### src/rtl/spi_xfer_arbiter.sv
// Round-robin arbiter that time-shares one SPI master among N_REQ byte-level clients.
// Sequences SS, SPCR/SPIBR setup, the SPDR load strobe and SPIF completion (with timeout).
module spi_xfer_arbiter #(
   parameter int N_REQ       = 4,
   parameter int SS_GAP      = 4,
   parameter int SETUP_CYC   = 2,
   parameter int TIMEOUT_CYC = 1024
) (
   input  logic               clk,
   input  logic               rst,
   input  logic [N_REQ-1:0]   req,
   input  logic [8*N_REQ-1:0] tx_data,
   input  logic [N_REQ-1:0]   lock,
   input  logic               cfg_cpol,
   input  logic               cfg_cpha,
   input  logic [7:0]         cfg_prescale,
   output logic [N_REQ-1:0]   gnt,
   output logic [N_REQ-1:0]   done,
   output logic [7:0]         rx_data,
   output logic               err_timeout,
   output logic               spi_ss_n,
   output logic [7:0]         spi_spcr,
   output logic [7:0]         spi_spibr,
   output logic [7:0]         spi_txdata,
   output logic               spi_load,
   input  logic               spi_spif,
   input  logic [7:0]         spi_rxdata
);

   localparam int IW      = (N_REQ > 1) ? $clog2(N_REQ) : 1;
   localparam int TW      = $clog2(TIMEOUT_CYC + 1);
   localparam int SEQ_MAX = (SETUP_CYC > SS_GAP) ? SETUP_CYC : SS_GAP;
   localparam int SW      = $clog2(SEQ_MAX + 1);
   localparam logic [7:0] SPCR_RST = 8'h10;
   localparam logic [7:0] SPE_CLR  = 8'hBF;

   typedef enum logic [2:0] {
      ST_IDLE    = 3'd0,
      ST_SETUP   = 3'd1,
      ST_LOAD    = 3'd2,
      ST_WAIT    = 3'd3,
      ST_DONE    = 3'd4,
      ST_RELEASE = 3'd5
   } state_t;

   state_t            state_r;
   state_t            state_nxt_s;
   logic [IW-1:0]     ptr_r;
   logic [IW-1:0]     ptr_nxt_s;
   logic [SW-1:0]     seq_cnt_r;
   logic [SW-1:0]     seq_nxt_s;
   logic [TW-1:0]     tmo_cnt_r;
   logic [TW-1:0]     tmo_nxt_s;
   logic [N_REQ-1:0]  gnt_nxt_s;
   logic [N_REQ-1:0]  done_nxt_s;
   logic [7:0]        rx_nxt_s;
   logic              err_nxt_s;
   logic              ss_nxt_s;
   logic [7:0]        spcr_nxt_s;
   logic [7:0]        spibr_nxt_s;
   logic [7:0]        txd_nxt_s;
   logic              load_nxt_s;

   logic              pick_valid_s;
   logic [IW-1:0]     pick_idx_s;
   logic [IW-1:0]     cand_s;
   logic [7:0]        tx_byte_s [N_REQ];

   // Split the packed client data bus into per-requester bytes
   always_comb begin
      for (int i = 0; i < N_REQ; i++) begin
         tx_byte_s[i] = tx_data[8*i +: 8];
      end
   end

   // Round-robin pick: scan from farthest to nearest so the first set bit after ptr wins
   always_comb begin
      pick_valid_s = 1'b0;
      pick_idx_s   = '0;
      cand_s       = '0;
      for (int k = N_REQ; k >= 1; k--) begin
         cand_s       = IW'((int'(ptr_r) + k) % N_REQ);
         pick_idx_s   = req[cand_s] ? cand_s : pick_idx_s;
         pick_valid_s = pick_valid_s | req[cand_s];
      end
   end

   // Next-state and next-output logic for the transaction sequencer
   always_comb begin
      state_nxt_s = state_r;
      ptr_nxt_s   = ptr_r;
      seq_nxt_s   = seq_cnt_r;
      tmo_nxt_s   = tmo_cnt_r;
      gnt_nxt_s   = gnt;
      done_nxt_s  = '0;
      rx_nxt_s    = rx_data;
      err_nxt_s   = 1'b0;
      ss_nxt_s    = spi_ss_n;
      spcr_nxt_s  = spi_spcr;
      spibr_nxt_s = spi_spibr;
      txd_nxt_s   = spi_txdata;
      load_nxt_s  = 1'b0;
      case (state_r)
         ST_IDLE: begin
            seq_nxt_s = '0;
            if (pick_valid_s) begin
               state_nxt_s = ST_SETUP;
               ptr_nxt_s   = pick_idx_s;
               gnt_nxt_s   = {{(N_REQ-1){1'b0}}, 1'b1} << pick_idx_s;
               ss_nxt_s    = 1'b0;
               spcr_nxt_s  = {1'b0, 1'b1, 1'b0, 1'b1, cfg_cpol, cfg_cpha, 2'b00};
               spibr_nxt_s = cfg_prescale;
               txd_nxt_s   = tx_byte_s[pick_idx_s];
            end else begin
               ss_nxt_s = 1'b1;
            end
         end
         ST_SETUP: begin
            if (seq_cnt_r == SW'(SETUP_CYC - 1)) begin
               state_nxt_s = ST_LOAD;
               load_nxt_s  = 1'b1;
            end else begin
               seq_nxt_s = seq_cnt_r + SW'(1);
            end
         end
         ST_LOAD: begin
            state_nxt_s = ST_WAIT;
            tmo_nxt_s   = '0;
         end
         ST_WAIT: begin
            // SPIF takes priority over a timeout expiring in the same cycle
            if (spi_spif) begin
               state_nxt_s = ST_DONE;
               done_nxt_s  = gnt;
               rx_nxt_s    = spi_rxdata;
            end else if (tmo_cnt_r == TW'(TIMEOUT_CYC - 1)) begin
               state_nxt_s = ST_DONE;
               done_nxt_s  = gnt;
               rx_nxt_s    = 8'h00;
               err_nxt_s   = 1'b1;
            end else begin
               tmo_nxt_s = tmo_cnt_r + TW'(1);
            end
         end
         ST_DONE: begin
            // err_timeout is still high here exactly when this byte timed out
            if (lock[ptr_r] && !err_timeout && req[ptr_r]) begin
               state_nxt_s = ST_LOAD;
               load_nxt_s  = 1'b1;
               txd_nxt_s   = tx_byte_s[ptr_r];
            end else begin
               state_nxt_s = ST_RELEASE;
               ss_nxt_s    = 1'b1;
               spcr_nxt_s  = spi_spcr & SPE_CLR;
               gnt_nxt_s   = '0;
               seq_nxt_s   = '0;
            end
         end
         ST_RELEASE: begin
            if (seq_cnt_r == SW'(SS_GAP - 1)) begin
               state_nxt_s = ST_IDLE;
            end else begin
               seq_nxt_s = seq_cnt_r + SW'(1);
            end
         end
         default: begin
            state_nxt_s = ST_IDLE;
            ss_nxt_s    = 1'b1;
            gnt_nxt_s   = '0;
         end
      endcase
   end

   // State, counters and registered outputs
   always_ff @(posedge clk) begin
      if (rst) begin
         state_r     <= ST_IDLE;
         ptr_r       <= IW'(N_REQ - 1);
         seq_cnt_r   <= '0;
         tmo_cnt_r   <= '0;
         gnt         <= '0;
         done        <= '0;
         rx_data     <= 8'h00;
         err_timeout <= 1'b0;
         spi_ss_n    <= 1'b1;
         spi_spcr    <= SPCR_RST;
         spi_spibr   <= 8'h00;
         spi_txdata  <= 8'h00;
         spi_load    <= 1'b0;
      end else begin
         state_r     <= state_nxt_s;
         ptr_r       <= ptr_nxt_s;
         seq_cnt_r   <= seq_nxt_s;
         tmo_cnt_r   <= tmo_nxt_s;
         gnt         <= gnt_nxt_s;
         done        <= done_nxt_s;
         rx_data     <= rx_nxt_s;
         err_timeout <= err_nxt_s;
         spi_ss_n    <= ss_nxt_s;
         spi_spcr    <= spcr_nxt_s;
         spi_spibr   <= spibr_nxt_s;
         spi_txdata  <= txd_nxt_s;
         spi_load    <= load_nxt_s;
      end
   end

endmodule

### config.mk
export PLATFORM = ihp-sg13g2
export DESIGN_NAME = spi_xfer_arbiter
export DESIGN_NICKNAME = d
export VERILOG_FILES = /design/src/rtl/spi_xfer_arbiter.sv
export SDC_FILE = /design/constraint.sdc
export NUM_CORES = 1
export LEC_CHECK = 0
export ABC_AREA = 1
export ABC_CLOCK_PERIOD_IN_PS = 3450
export BUFFER_PORTS_ARGS = -buffer_cell sg13g2_buf_2
export CELL_PAD_IN_SITES_DETAIL_PLACEMENT = 1
export CELL_PAD_IN_SITES_GLOBAL_PLACEMENT = 2
export CORE_MARGIN = 17
export CORE_UTILIZATION = 35
export DETAILED_ROUTE_END_ITERATION = 16
export HOLD_SLACK_MARGIN = 0.05
export PLACE_DENSITY_LB_ADDON = 0.1
export SYNTH_ARGS = -nofsm -noshare
export SYNTH_HDL_FRONTEND = slang
export SYNTH_SLANG_ARGS = --single-unit
export TNS_END_PERCENT = 50
### constraint.sdc
create_clock -name clk -period 3.45 [get_ports clk]
set_input_delay 0.1725 -clock clk [delete_from_list [all_inputs] [get_ports clk]]
set_output_delay 0.1725 -clock clk [all_outputs]
set_load 0.05 [all_outputs]
### ihp-sg13g2_excerpts/config.mk
# Excerpt of ihp-sg13g2/config.mk
# A value set with ?= is a default, which the design's own settings replace.
export DONT_USE_CELLS += \
sg13g2_lgcp_1 \
sg13g2_sighold \
sg13g2_slgcp_1 \
sg13g2_dfrbp_2
export IO_PLACER_V ?= Metal2
export IO_PLACER_H ?= Metal3
export MIN_ROUTING_LAYER    ?= Metal2
export MAX_ROUTING_LAYER    ?= Metal5
### ihp-sg13g2_excerpts/tech.lef
# Excerpt of ihp-sg13g2/lef/sg13g2_tech.lef
LAYER Metal1
  TYPE ROUTING ;
  DIRECTION HORIZONTAL ;
  PITCH 0.42 ;
  WIDTH 0.16 ;
END Metal1
LAYER Metal2
  TYPE ROUTING ;
  DIRECTION VERTICAL ;
  PITCH 0.48 ;
  WIDTH 0.20 ;
END Metal2
LAYER Metal3
  TYPE ROUTING ;
  DIRECTION HORIZONTAL ;
  PITCH 0.42 ;
  WIDTH 0.20 ;
END Metal3
LAYER Metal4
  TYPE ROUTING ;
  DIRECTION VERTICAL ;
  PITCH 0.48 ;
  WIDTH 0.20 ;
END Metal4
LAYER Metal5
  TYPE ROUTING ;
  DIRECTION HORIZONTAL ;
  PITCH 0.42 ;
  WIDTH 0.20 ;
END Metal5
# Excerpt of ihp-sg13g2/lef/sg13g2_stdcell.lef
SITE CoreSite
  CLASS CORE ;
  SIZE 0.48 BY 3.78 ;
END CoreSite
### ihp-sg13g2_excerpts/setRC.tcl
# Excerpt of ihp-sg13g2/setRC.tcl
# Resistance in kohm and capacitance in pF, per um of wire. Final timing uses extracted values instead.
set_layer_rc -layer Metal2 -resistance 2.53519E-03 -capacitance 1.69121E-04
set_layer_rc -layer Metal3 -resistance 1.54329E-03 -capacitance 1.82832E-04
set_layer_rc -layer Metal4 -resistance 6.31424E-04 -capacitance 1.66454E-04
set_layer_rc -layer Metal5 -resistance 6.84051E-04 -capacitance 8.57431E-05
set_wire_rc -signal -resistance 2.07259E-03 -capacitance 1.73072E-04
set_wire_rc -clock -resistance 2.48603E-03 -capacitance 1.44812E-04
### ihp-sg13g2_excerpts/cells.lib
/* Excerpt of the cell library that the flow read, with its values unchanged. Cells: for some kinds
   of gate, the type with the most total area after synthesis. It also covers part of the worst
   setup path after synthesis. Delay tables are given for some arcs of that path, cut to the rows
   and columns near its slews and loads. Further tables are examples, with their first few index
   points only. Everything else is left out. */
/* ihp-sg13g2/lib/sg13g2_stdcell_typ_1p20V_25C.lib */
library (sg13g2_stdcell_typ_1p20V_25C) {
  delay_model : table_lookup;
  capacitive_load_unit (1,pf);
  leakage_power_unit : "1pW";
  time_unit : "1ns";
  voltage_unit : "1V";
  nom_temperature : 25;
  nom_voltage : 1.2;
  operating_conditions (sg13g2_stdcell_typ_1p20V_25C) {
    process : 1;
    temperature : 25;
    voltage : 1.2;
  }
  lu_table_template (TIMING_DELAY_7x7ds1) {
    variable_1 : input_net_transition;
    variable_2 : total_output_net_capacitance;
  }
  power_lut_template (passive_POWER_7x1ds1) {
    variable_1 : input_transition_time;
  }
  cell (sg13g2_a21oi_1) {
    area : 9.072;
    cell_leakage_power : 114.477;
    pin (Y) {
      direction : "output";
      function : "!((A1*A2)+B1)";
      timing () {
        related_pin : "A1";
        timing_sense : negative_unate;
        timing_type : combinational;
        cell_rise (TIMING_DELAY_7x7ds1) {
          index_1 ("0.0186, 0.0966");
          index_2 ("0.001, 0.0234");
          values ( \
            "0.0469102, 0.178703", \
            "0.0726478, 0.211162" \
          );
        }
      }
    }
    pin (A1) {
      direction : "input";
      capacitance : 0.00301392;
    }
    pin (A2) {
      direction : "input";
      capacitance : 0.00304949;
    }
    pin (B1) {
      direction : "input";
      capacitance : 0.00287829;
    }
  }
  cell (sg13g2_buf_8) {
    area : 23.5872;
    pin (X) {
      direction : "output";
      function : "A";
      timing () {
        related_pin : "A";
        timing_sense : positive_unate;
        timing_type : combinational;
        cell_fall (TIMING_DELAY_7x7ds1) {
          index_1 ("0.0186, 0.0966");
          index_2 ("0.001, 0.1872");
          values ( \
            "0.0630408, 0.128584", \
            "0.100198, 0.166951" \
          );
        }
      }
    }
    pin (A) {
      direction : "input";
      capacitance : 0.00856578;
    }
  }
  cell (sg13g2_dfrbpq_1) {
    area : 48.9888;
    cell_leakage_power : 510.516;
    pin (Q) {
      direction : "output";
      function : "IQ";
      timing () {
        related_pin : "CLK";
        timing_sense : non_unate;
        timing_type : rising_edge;
        cell_rise (TIMING_DELAY_7x7ds1) {
          index_1 ("0.0186, 0.0966");
          index_2 ("0.001, 0.0234, 0.039");
          values ( \
            "0.156312, 0.221556, 0.264872", \
            "0.193883, 0.259702, 0.303134" \
          );
        }
      }
    }
    pin (CLK) {
      direction : "input";
      capacitance : 0.00276968;
      internal_power () {
        rise_power (passive_POWER_7x1ds1) {
          index_1 ("0.0186, 0.0966");
          values ( \
            "0.0110468, 0.0106605" \
          );
        }
      }
    }
    pin (D) {
      direction : "input";
      capacitance : 0.00141962;
    }
    pin (RESET_B) {
      direction : "input";
      capacitance : 0.00508666;
    }
    ff (IQ,IQN) {
      clear : "RESET_B'";
      clocked_on : "CLK";
      next_state : "D";
    }
  }
  cell (sg13g2_nand2_2) {
    area : 10.8864;
    pin (Y) {
      direction : "output";
      function : "!(A*B)";
      timing () {
        related_pin : "A";
        timing_sense : negative_unate;
        timing_type : combinational;
        cell_rise (TIMING_DELAY_7x7ds1) {
          index_1 ("0.0186, 0.0966, 0.174");
          index_2 ("0.001, 0.0468");
          values ( \
            "0.0204448, 0.0866931", \
            "0.0389719, 0.129352", \
            "0.0479238, 0.162963" \
          );
        }
      }
    }
    pin (A) {
      direction : "input";
      capacitance : 0.00559162;
    }
    pin (B) {
      direction : "input";
      capacitance : 0.00571313;
    }
  }
  cell (sg13g2_nand3_1) {
    area : 9.072;
    cell_leakage_power : 87.1848;
    pin (Y) {
      direction : "output";
      function : "!(A*B*C)";
    }
    pin (A) {
      direction : "input";
      capacitance : 0.00287977;
    }
    pin (B) {
      direction : "input";
      capacitance : 0.00300949;
    }
    pin (C) {
      direction : "input";
      capacitance : 0.00297917;
    }
  }
  cell (sg13g2_nor3_2) {
    area : 16.3296;
    pin (Y) {
      direction : "output";
      function : "!(A+B+C)";
      timing () {
        related_pin : "C";
        timing_sense : negative_unate;
        timing_type : combinational;
        cell_rise (TIMING_DELAY_7x7ds1) {
          index_1 ("0.0186, 0.0966");
          index_2 ("0.001, 0.0468");
          values ( \
            "0.0462979, 0.253526", \
            "0.0695274, 0.282839" \
          );
        }
      }
    }
    pin (A) {
      direction : "input";
      capacitance : 0.00575969;
    }
    pin (B) {
      direction : "input";
      capacitance : 0.0057518;
    }
    pin (C) {
      direction : "input";
      capacitance : 0.00557185;
    }
  }
}
* The excerpt's cells in the synthesized netlist *
cells by type
  cell                           number  area (µm²)
  dfrbpq_1                       58      2841.4
  nand3_1                        51      462.7
  a21oi_1                        43      390.1
  nand2_2                        10      108.9
  buf_8                          4       94.3
  nor3_2                         1       16.3
  types not in the excerpt (24)  340     2751.9
  total                          507     6665.6

* Worst setup path after synthesis, arc by arc *
Ideal clock, no wire load.

start of the path
  path kind = register to register
  launch clock arrival = 0.0000 ns

arcs
  cell      pins    edges       input slew (ns)  output load (pF)  cell delay (ns)  arrival at the output (ns)
  dfrbpq_1  CLK->Q  rise->rise  0.0000           0.0149            0.1879           0.1879
  nand3_1   A->Y    rise->fall  0.0707           0.0112            0.1265           0.3144
  nor2_2    B->Y    fall->rise  0.1206           0.0086            0.0845           0.3988
  nand2_2   A->Y    rise->fall  0.0702           0.0112            0.0671           0.4659
  nor2_2    B->Y    fall->rise  0.0538           0.0109            0.0733           0.5392
  nand2_2   A->Y    rise->fall  0.0680           0.0111            0.0660           0.6051
  nor3_2    C->Y    fall->rise  0.0530           0.0120            0.1070           0.7121
  nand3_1   A->Y    rise->fall  0.1146           0.0112            0.1422           0.8543
  nand2_2   A->Y    fall->rise  0.1263           0.0188            0.0812           0.9354
  nand2_2   A->Y    rise->fall  0.0664           0.0084            0.0589           0.9944
  buf_8     A->X    fall->fall  0.0456           0.0344            0.0878           1.0821
  nand2_2   A->Y    fall->rise  0.0292           0.0232            0.0567           1.1388
  nand2_2   A->Y    rise->fall  0.0614           0.0152            0.0740           1.2128
  a21oi_1   A1->Y   fall->rise  0.0632           0.0014            0.0641           1.2769

end of the path
  data arrival time = 1.2769 ns
  required time = 3.3266 ns
  slack = 2.0497 ns

==> flow_summary.json <==
{
  "finalNetCount": 769,
  "tap-cell-count": 0,
  "dr.pass1.iters": 4,
  "rsz0062_at_grt": "no",
  "synth_seq_cells": 58,
  "yosysTopAreaCell": "dfrbpq_1",
  "vias_per_cell": 5.31,
  "hold_violations": 0,
  "crit_required_ps": 3660,
  "syn_area_per_cell_um2": 13.1,
  "start_kind": "register",
  "critical_path_arrival_ps": 2330,
  "htreeDepth": 4,
  "antenna_found_initial": 0,
  "start_util_pct": 35.7,
  "grt_use_metal3_pct": 11.3,
  "num_vias": 3784,
  "min_period_ps": 2120,
  "io_pins": 104,
  "syn-cell-area_um2": 6670,
  "finalSetupTns_ps": 0,
  "sw_frac_of_total_pct": 38.5,
  "synth_commonest_cells": "62 x nand2_1, 58 x dfrbpq_1, 58 x inv_1",
  "ir_worst_vdd_mv": 6.42,
  "core_um2": 18700,
  "cellPowerDensity_nw_per_um2": 374,
  "drv_fanout": 1,
  "synthFlopType": "dfrbpq_1",
  "setup_viol": 0,
  "worst_pin_slew_ps": 367,
  "drc": 0,
  "grt_pass1_vias": 4004,
  "cts-root-buf": "buf_4",
  "critPathMaxFanout": 8,
  "seqPwrFrac_pct": 37.6,
  "p_int_mw": 2.00,
  "drv_slew": 0,
  "share_clk_of_total_power_pct": 17.4,
  "reg2reg_slack_ps": 1330,
  "yosys.cell_count.top_type": "nand2_1",
  "die_h_um": 172,
  "fin_crit_sh_pct": 61.3,
  "skew_ps": 9.74,
  "switching_power_mw": 1.25,
  "violations": "max-fanout violations",
  "use_metal2_pct": 21.4,
  "slew_headroom_pct": 85.4,
  "wl_um": 17000,
  "ant_nets": 0,
  "max_freq_mhz": 473,
  "synth_warnings": 1,
  "numPortBuffers": 99,
  "cts_sinks": 58,
  "worst_slack_ps": 1330,
  "die_w_um": 172,
  "syn2layout_area_growth_pct": 30.3,
  "leakage_nw": 596,
  "cts_tree": "done",
  "grt_use_metal4_pct": 0,
  "cts_made_buffers": 17,
  "grt_overflow": 0,
  "status": "finished, violations left",
  "rows": 36,
  "clock_path_buffers": 2,
  "comb_power_share_pct": 45.0,
  "grt_max_degree": 17,
  "dieArea_um2": 29600,
  "antenna_cells": 0,
  "cp-end-kind": "register",
  "timing.hold.ws_ps": 192,
  "cts_setup_buffers": 0,
  "grt_usage_pct": 7.88,
  "layout-drive-gt1-share_pct": 18.8,
  "clk_latency_ps": 340,
  "grt_most_used_layer": "Metal2",
  "gp_congestion": 0.483,
  "synthCells": 507,
  "yosysUniqueCellTypes": 30,
  "cap_violations": 0,
  "hp-class": "in2reg",
  "clkSlewWorstSetupHoldPaths_ps": 30,
  "ys_seq_area_share_pct": 42.6,
  "critPathKind": "reg2reg",
  "grt_pass1_wl_um": 26200,
  "routedWlPerCell_um": 23.9,
  "drt-initial-drc-count": 205,
  "yosysTopAreaCellShare_pct": 42.6,
  "place_hpwl_um": 13400,
  "synthTopCellsByArea": "dfrbpq_1 43%, nand3_1 6.9%, nand2_1 6.8%",
  "dp_slack_ps": 1380
}
==> critical path: stages, from the launching register on <==
cell and delay (ps):
dfrbpq_1 230, buf_1 180, inv_1 130, nand2_2 80, nand2_1 100, nor2_1 140, nor2_1 100, nand2_1 70
nand2_1 70, nand2_2 80, buf_1 120, buf_1 150, buf_1 200, nand3_1 110, nand2_1 60, nor2_1 40
nor2b_1 70, nor2b_1 40, nor2b_1 40
==> stage by stage <==
stage	utilization (%)	instance area [um2]	std cells	total power [mW]
floorplan	-	7100	567	2.31
CTS	46.5	8690	712	3.27
global placement	42.3	7900	667	2.64
finish	46.5	8690	712	3.25
global route	46.5	8690	712	3.48
detailed placement	42.3	7900	667	2.67
==> registers in the layout, summed over array words and instances, names as in the netlist, 4 cells and up <==
register / cells
rx_data: 8
spi_spibr: 8
gnt: 4
spi_spcr: 4
spi_txdata: 8
tmo_cnt_r: 11
done: 4
==> final cells by class <==
class	instances	area, um2
fillers	1406	9990
multi-input cells	359	3170
flip-flops and latches	58	2840
repair buffers	151	1480
tie cells	62	450
clock buffers	17	392
inverters	59	327
clock inverters	6	32.7
==> power by group through the flow <==
stage,Clock [mW],Combinational (mW),Sequential [mW]
detailed placement,0,1.44,1.23
floorplan,0,0.917,1.39
global placement,0,1.42,1.23
CTS,0.582,1.47,1.22
global route,0.612,1.63,1.24
finish,0.566,1.46,1.22
==> timing repair <==
action / 4_1_cts / 5_1_grt
endpoints found under the hold margin: 19 / 0
hold buffers: 22 / 0
gates resized for setup: 0 / 0
==> per-layer routing <==
metal / up-vias / share of wire, % / wire length (um)
Metal1: 2040 / - / -
Metal2: 1711 / 59 / 10000
Metal3: 33 / 40 / 6760
Metal4: 0 / 1.3 / 216
Metal5: - / 0 / 0
==> cells by family after synthesis <==
family | Yosys count | synth area share (%)
buffers and inverters | 88 | 9.64
and+or+nand+nor | 277 | 35.8
AOI/OAI and AO/OA | 81 | 11.5
xor gates and xnor gates | 1 | 0.218
DFF | 58 | 42.6
other | 2 | 0.218
==> final timing paths <==
kind | cells after the start | start | to
worst min-delay path | 7 | tx_data[11] | spi_txdata[3]
worst min register to register | 2 | tmo_cnt_r[10] | tmo_cnt_r[10]
worst max register to register | 18 | ptr_r[1] | spi_txdata[0]
worst max-delay path | 18 | ptr_r[1] | spi_txdata[0]
==> cells in the final DEF (no fill, tap or decap), types with 22 or more instances in the layout <==
cell type | Yosys | layout
nor2_1 | 53 | 53
dfrbpq_1 | 58 | 58
tiehi | 1 | 58
a21oi_1 | 43 | 43
nand2_1 | 62 | 62
o21ai_1 | 22 | 22
inv_1 | 58 | 64
buf_1 | 15 | 29
buf_2 | 6 | 100
nor2b_1 | 34 | 34
dlygate4sd3_1 | 0 | 22
nand3_1 | 51 | 51
Note: power is estimated with default switching activity, not from simulation.
